## src/rtl/uart_beep_cmd.sv

```systemverilog
`default_nettype none
// ============================================================================
//  Module      : uart_beep_cmd
//  Description : 8N1 UART receiver with mid-bit sampling, single-byte command
//                decoder and auto-release hold timer that drives the buzzer
//                enable level (beep_flag) for the downstream buzzer stage.
//  Revision    : 1.0 - initial release
// ============================================================================
module uart_beep_cmd #(
  parameter int         CLK_FREQ    = 50_000_000,
  parameter int         BAUD        = 9600,
  parameter logic [7:0] CMD_ON      = 8'h42,
  parameter logic [7:0] CMD_OFF     = 8'h53,
  parameter int         HOLD_CYCLES = 150_000_000
) (
  input  logic       sys_clk,
  input  logic       sys_rst_n,
  input  logic       rx,
  output logic       beep_flag,
  output logic [7:0] rx_data,
  output logic       rx_valid,
  output logic       frame_err
);

  // Bit timing: the baud counter spans one bit period, sampling at its middle.
  localparam int C_BIT_MAX = CLK_FREQ / BAUD - 1;
  localparam int C_MID     = C_BIT_MAX / 2;
  localparam int C_BAUD_W  = (C_BIT_MAX > 0) ? $clog2(C_BIT_MAX + 1) : 1;

  localparam logic [C_BAUD_W-1:0] C_BIT_MAX_V = C_BAUD_W'(C_BIT_MAX);
  localparam logic [C_BAUD_W-1:0] C_MID_V     = C_BAUD_W'(C_MID);
  localparam logic [C_BAUD_W-1:0] C_BAUD_ONE  = C_BAUD_W'(1);

  // Hold timer: a zero hold length disables the auto-release entirely.
  localparam bit          C_HOLD_EN   = (HOLD_CYCLES != 0);
  localparam logic [27:0] C_HOLD_LAST = (HOLD_CYCLES == 0) ? 28'd0 : 28'(HOLD_CYCLES - 1);

  typedef enum logic [1:0] {
    S_IDLE  = 2'd0,
    S_START = 2'd1,
    S_DATA  = 2'd2,
    S_STOP  = 2'd3
  } state_t;

  logic                r_rx_sync1;
  logic                r_rx_sync2;
  logic                r_rx_prev;
  state_t              r_state;
  logic [C_BAUD_W-1:0] r_baud_cnt;
  logic [2:0]          r_bit_cnt;
  logic [7:0]          r_shift;
  logic [27:0]         r_hold_cnt;
  logic                r_retrig;

  logic w_rx_fall;
  logic w_cmd_on;
  logic w_cmd_off;

  // A start bit shows up as a synchronized high-to-low transition.
  assign w_rx_fall = r_rx_prev & ~r_rx_sync2;
  assign w_cmd_on  = rx_valid && (rx_data == CMD_ON);
  assign w_cmd_off = rx_valid && (rx_data == CMD_OFF);

  // Bring the asynchronous line into the clock domain and keep one cycle of history.
  always_ff @(posedge sys_clk or negedge sys_rst_n) begin
    if (!sys_rst_n) begin
      r_rx_sync1 <= 1'b1;
      r_rx_sync2 <= 1'b1;
      r_rx_prev  <= 1'b1;
    end else begin
      r_rx_sync1 <= rx;
      r_rx_sync2 <= r_rx_sync1;
      r_rx_prev  <= r_rx_sync2;
    end
  end

  // Receiver FSM: frame the byte, sample each bit at its midpoint, raise strobes.
  always_ff @(posedge sys_clk or negedge sys_rst_n) begin
    if (!sys_rst_n) begin
      r_state    <= S_IDLE;
      r_baud_cnt <= '0;
      r_bit_cnt  <= 3'd0;
      r_shift    <= 8'd0;
      rx_data    <= 8'd0;
      rx_valid   <= 1'b0;
      frame_err  <= 1'b0;
    end else begin
      rx_valid  <= 1'b0;
      frame_err <= 1'b0;
      case (r_state)
        S_IDLE: begin
          r_baud_cnt <= '0;
          r_bit_cnt  <= 3'd0;
          if (w_rx_fall) begin
            r_state <= S_START;
          end
        end
        S_START: begin
          if ((r_baud_cnt == C_MID_V) && r_rx_sync2) begin
            // Line went back high before mid-bit: treat as a glitch.
            r_state    <= S_IDLE;
            r_baud_cnt <= '0;
          end else if (r_baud_cnt == C_BIT_MAX_V) begin
            r_state    <= S_DATA;
            r_baud_cnt <= '0;
            r_bit_cnt  <= 3'd0;
          end else begin
            r_baud_cnt <= r_baud_cnt + C_BAUD_ONE;
          end
        end
        S_DATA: begin
          if (r_baud_cnt == C_MID_V) begin
            r_shift <= {r_rx_sync2, r_shift[7:1]};
          end
          if (r_baud_cnt == C_BIT_MAX_V) begin
            r_baud_cnt <= '0;
            if (r_bit_cnt == 3'd7) begin
              r_state <= S_STOP;
            end else begin
              r_bit_cnt <= r_bit_cnt + 3'd1;
            end
          end else begin
            r_baud_cnt <= r_baud_cnt + C_BAUD_ONE;
          end
        end
        S_STOP: begin
          if (r_baud_cnt == C_MID_V) begin
            // Leave at mid-stop so a start bit right after one stop bit is caught.
            if (r_rx_sync2) begin
              rx_data  <= r_shift;
              rx_valid <= 1'b1;
            end else begin
              frame_err <= 1'b1;
            end
            r_state    <= S_IDLE;
            r_baud_cnt <= '0;
          end else begin
            r_baud_cnt <= r_baud_cnt + C_BAUD_ONE;
          end
        end
        default: begin
          r_state    <= S_IDLE;
          r_baud_cnt <= '0;
        end
      endcase
    end
  end

  // Command decode and hold timer; a received command beats a same-cycle timeout.
  always_ff @(posedge sys_clk or negedge sys_rst_n) begin
    if (!sys_rst_n) begin
      beep_flag  <= 1'b0;
      r_hold_cnt <= 28'd0;
      r_retrig   <= 1'b0;
    end else if (w_cmd_on) begin
      r_hold_cnt <= 28'd0;
      if (beep_flag) begin
        // One low cycle tells the buzzer stage to restart its tone and duration.
        beep_flag <= 1'b0;
        r_retrig  <= 1'b1;
      end else begin
        beep_flag <= 1'b1;
        r_retrig  <= 1'b0;
      end
    end else if (w_cmd_off) begin
      beep_flag  <= 1'b0;
      r_hold_cnt <= 28'd0;
      r_retrig   <= 1'b0;
    end else if (r_retrig) begin
      beep_flag  <= 1'b1;
      r_hold_cnt <= 28'd0;
      r_retrig   <= 1'b0;
    end else if (beep_flag && C_HOLD_EN) begin
      if (r_hold_cnt == C_HOLD_LAST) begin
        beep_flag  <= 1'b0;
        r_hold_cnt <= 28'd0;
      end else begin
        r_hold_cnt <= r_hold_cnt + 28'd1;
      end
    end else begin
      r_hold_cnt <= 28'd0;
    end
  end

endmodule
`default_nettype wire

```

## config.mk

```make
export PLATFORM = ihp-sg13g2
export DESIGN_NAME = uart_beep_cmd
export DESIGN_NICKNAME = d
export VERILOG_FILES = /design/src/rtl/uart_beep_cmd.sv
export SDC_FILE = /design/constraint.sdc
export NUM_CORES = 1
export LEC_CHECK = 0
export ABC_AREA = 1
export ABC_CLOCK_PERIOD_IN_PS = 3900
export BUFFER_PORTS_ARGS = -buffer_cell sg13g2_buf_2
export CAP_MARGIN = 20
export CORE_ASPECT_RATIO = 1.1
export CORE_MARGIN = 30
export CORE_UTILIZATION = 52
export CTS_BUF_LIST = sg13g2_buf_4 sg13g2_buf_8
export DETAILED_ROUTE_END_ITERATION = 8
export PLACE_DENSITY = 0.77
export SYNTH_ARGS = -nofsm -noshare
export SYNTH_HDL_FRONTEND = slang
export SYNTH_SLANG_ARGS = --single-unit
```

## constraint.sdc

```tcl
create_clock -name sys_clk -period 3.9 [get_ports sys_clk]
set_input_delay 0.78 -clock sys_clk [delete_from_list [all_inputs] [get_ports sys_clk]]
set_output_delay 0.78 -clock sys_clk [all_outputs]
set_load 0.01 [all_outputs]
```

==> impl_metrics.env <==
export IMPL_max_freq_ghz=0.4507
export IMPL_netlist_area_um2=5630
export IMPL_vias=2304
export IMPL_synth_top_cell_area_share=0.6004
export IMPL_gp_congestion=0.4799
export IMPL_hold_path_endpoint="r_rx_sync2"
export IMPL_vias_per_cell=5.908
export IMPL_ios=14
export IMPL_final_cells=390
export IMPL_post_route_period_util=0.5689
export IMPL_critPathMostFrequentCell="nor3_2"
export IMPL_die_y_um=169.1
export IMPL_finalHoldViolations=0
export IMPL_htreeDepth=4
export IMPL_cts_root_buf="buf_4"
export IMPL_arrival_ns=2.43
export IMPL_antenna_found_initial=0
export IMPL_path_cells="inv_8 > nor3_2 > nand4_1 > nor3_2 > nand4_1 > nor3_2 > nand3_1 > nor3_2 > nand3_1 > nor3_2 > nand2_2 > nand2b_2 > nor2b_2"
export IMPL_synth_top_cell_by_area="dfrbpq_1"
export IMPL_area_delta_synth_final_pct=11.67
export IMPL_drt_initial_drc_count=73
export IMPL_cts_tree="done"
export IMPL_topRoutingLayerUsed="Metal5"
export IMPL_overflow=0
export IMPL_setup_viol=0
export IMPL_setup_tns_ns=0
export IMPL_grt_usage=0.04214
export IMPL_p_leak_nw=289.8
export IMPL_first_pass_iters=4
export IMPL_wirelength_metal2_um=4474
export IMPL_die_area_um2=26930
export IMPL_cts_setup_buffers=0
export IMPL_r2r_start="r_hold_cnt[2]"
export IMPL_drive_gt1_frac=0.1026
export IMPL_worst_slew_pin_slew_ns=0.3115
export IMPL_initial_core_util=0.5380
export IMPL_dp_final_hpwl_um=5890
export IMPL_portBuffers=13
export IMPL_ys_seq_area_frac=0.6004
export IMPL_grt_max_degree=17
export IMPL_reg2regPathDepth=13
export IMPL_synth_cell_types=25
export IMPL_relSlewSlack=0.8758
export IMPL_finalNetCount=384
export IMPL_path_clk_slew_ns=0.03
export IMPL_n_antenna_cell=0
export IMPL_path_max_fanout=4
export IMPL_grt_pass1_wl_um=13230
export IMPL_post_drt_wl_per_cell_um=20.29
export IMPL_slowest_stage="dfrbpq_1"
export IMPL_num_tap_cells=0
export IMPL_p_total_mw=1.672
export IMPL_avgSynthCellArea_um2=16.71
export IMPL_rows=28
export IMPL_slowest_delay_ns=0.24
export IMPL_max_cap_violations=0
export IMPL_critPathCaptureType="flip-flop"
export IMPL_place_inst=362
export IMPL_period_needed_ns=2.219
export IMPL_hold_buffers=0
export IMPL_clk_insertion_delay_late_ns=0.33
export IMPL_rrSetupSlack_ns=1.68
export IMPL_vdd_drop_max_v=0.004813
export IMPL_clock_sinks=69
export IMPL_final_common_cell="dfrbpq_1"
export IMPL_yosys_warnings=1
export IMPL_r2r_end="r_hold_cnt[27]"
export IMPL_cp_start_kind="flip-flop"
export IMPL_mostFrequentLayoutCells="dfrbpq_1, inv_1, nor2_1"
export IMPL_grt_pass1_vias=2365
export IMPL_drv_fanout=1
export IMPL_worstHoldPathType="reg2reg"
export IMPL_drc=0
export IMPL_die_x_um=159.2
export IMPL_violations="fanout limit"
export IMPL_min_from="r_rx_sync1"
export IMPL_fin_skew_ns=0.007097
export IMPL_worstSetupPathType="reg2reg"
export IMPL_cts_made_buffers=17
export IMPL_synth_nets=340
export IMPL_antenna_left=0
export IMPL_whs_path_depth=0
export IMPL_cellPowerDensity_nw_per_um2=266.0
export IMPL_metal4_length_um=80
export IMPL_synth_area_leaders="dfrbpq_1, nor2_1, nor3_1"
export IMPL_core_area_um2=10470
export IMPL_synthCells=337
export IMPL_required_ns=4.12
export IMPL_ys_seq_elements=69
export IMPL_status="finished with violations"
export IMPL_rsz0062_at_grt="false"
export IMPL_cts_resized=0
export IMPL_detail_route_wirelength_um=7912
export IMPL_clk_path_buf_depth=2
export IMPL_slew_violations=0
export IMPL_wl_metal3_um=3346
-- per-layer routing --
metal | GRT usage | vias to the layer above
Metal1 | - | 1257
Metal2 | 0.1049 | 1023
Metal3 | 0.06802 | 22
Metal4 | 0 | 2
Metal5 | 0 | -
-- how the worst max path moves through the flow --
stage | from | end | slack, ns | depth (start not counted)
CTS | r_hold_cnt[2] | r_hold_cnt[27] | 1.69 | 13
global placement | r_hold_cnt[2] | r_hold_cnt[27] | 1.85 | 13
detailed placement | r_hold_cnt[2] | r_hold_cnt[27] | 1.70 | 13
global route | r_hold_cnt[0] | r_hold_cnt[27] | 1.44 | 13
finish | r_hold_cnt[2] | r_hold_cnt[27] | 1.68 | 13
floorplan | r_hold_cnt[2] | r_hold_cnt[27] | 2.01 | 13
-- per-stage QoR --
stage	util	hold slack (ns)	setup WS, ns	cell area [um^2]
after floorplan	-	0.1836	2.005	5630
after global placement	0.5576	0.1874	1.848	5835
after detailed placement	0.5576	0.1894	1.698	5835
after CTS	0.6007	0.1987	1.689	6287
after global routing	0.6007	0.2063	1.442	6287
final	0.6007	0.1969	1.681	6287
-- sequential cells by signal, summed over array words and instances (netlist names) --
signal      flops
r_shift         8
r_bit_cnt       3
rx_data         8
r_rx_sync2      1
rx_valid        1
frame_err       1
beep_flag       1
r_state         2
r_rx_prev       1
r_rx_sync1      1
r_hold_cnt     28
r_baud_cnt     13
r_retrig        1
-- where the power goes --
group / internal (mW) / switching [mW]
clock network: 0.317 / 0.196
registers: 1.01 / 0.0191
logic: 0.0442 / 0.0875
total: 1.37 / 0.303
-- cell type report --
class / instances / area [um^2]
flip-flops and latches: 69 / 3380
clock buffers: 17 / 391.9
fillers: 538 / 4179
repair buffers: 29 / 234.1
inverters: 50 / 284.9
clock inverters: 11 / 59.88
multi-input cells: 214 / 1936
-- cells by family after synthesis --
group	count (synthesis)	share of synthesized area
DFF	69	0.6004
xor gates and xnor gates	3	0.007734
muxes	4	0.01289
and+or+nand+nor	183	0.2846
buffers and inverters	54	0.05575
AOI/OAI and AO/OA	24	0.03867
-- critical path: cells and delay by family (launching register included) --
kind	cells	cell delay (ns)
DFF	1	0.24
and+or+nand+nor	12	1.82
buffers and inverters	1	0.04
-- synthesized netlist by cell type --
master and number:
a21oi_1 9, and2_1 2, and3_1 5, buf_1 4, dfrbpq_1 69, inv_1 49, inv_8 1, mux2_1 4
nand2_1 29, nand2_2 2, nand2b_1 6, nand2b_2 1, nand3_1 7, nand3b_1 1, nand4_1 9, nor2_1 60
nor2b_1 6, nor2b_2 1, nor3_1 42, nor3_2 5, nor4_1 6, o21ai_1 15, or4_1 1, xnor2_1 2
xor2_1 1
(Power assumes the default switching activity.)
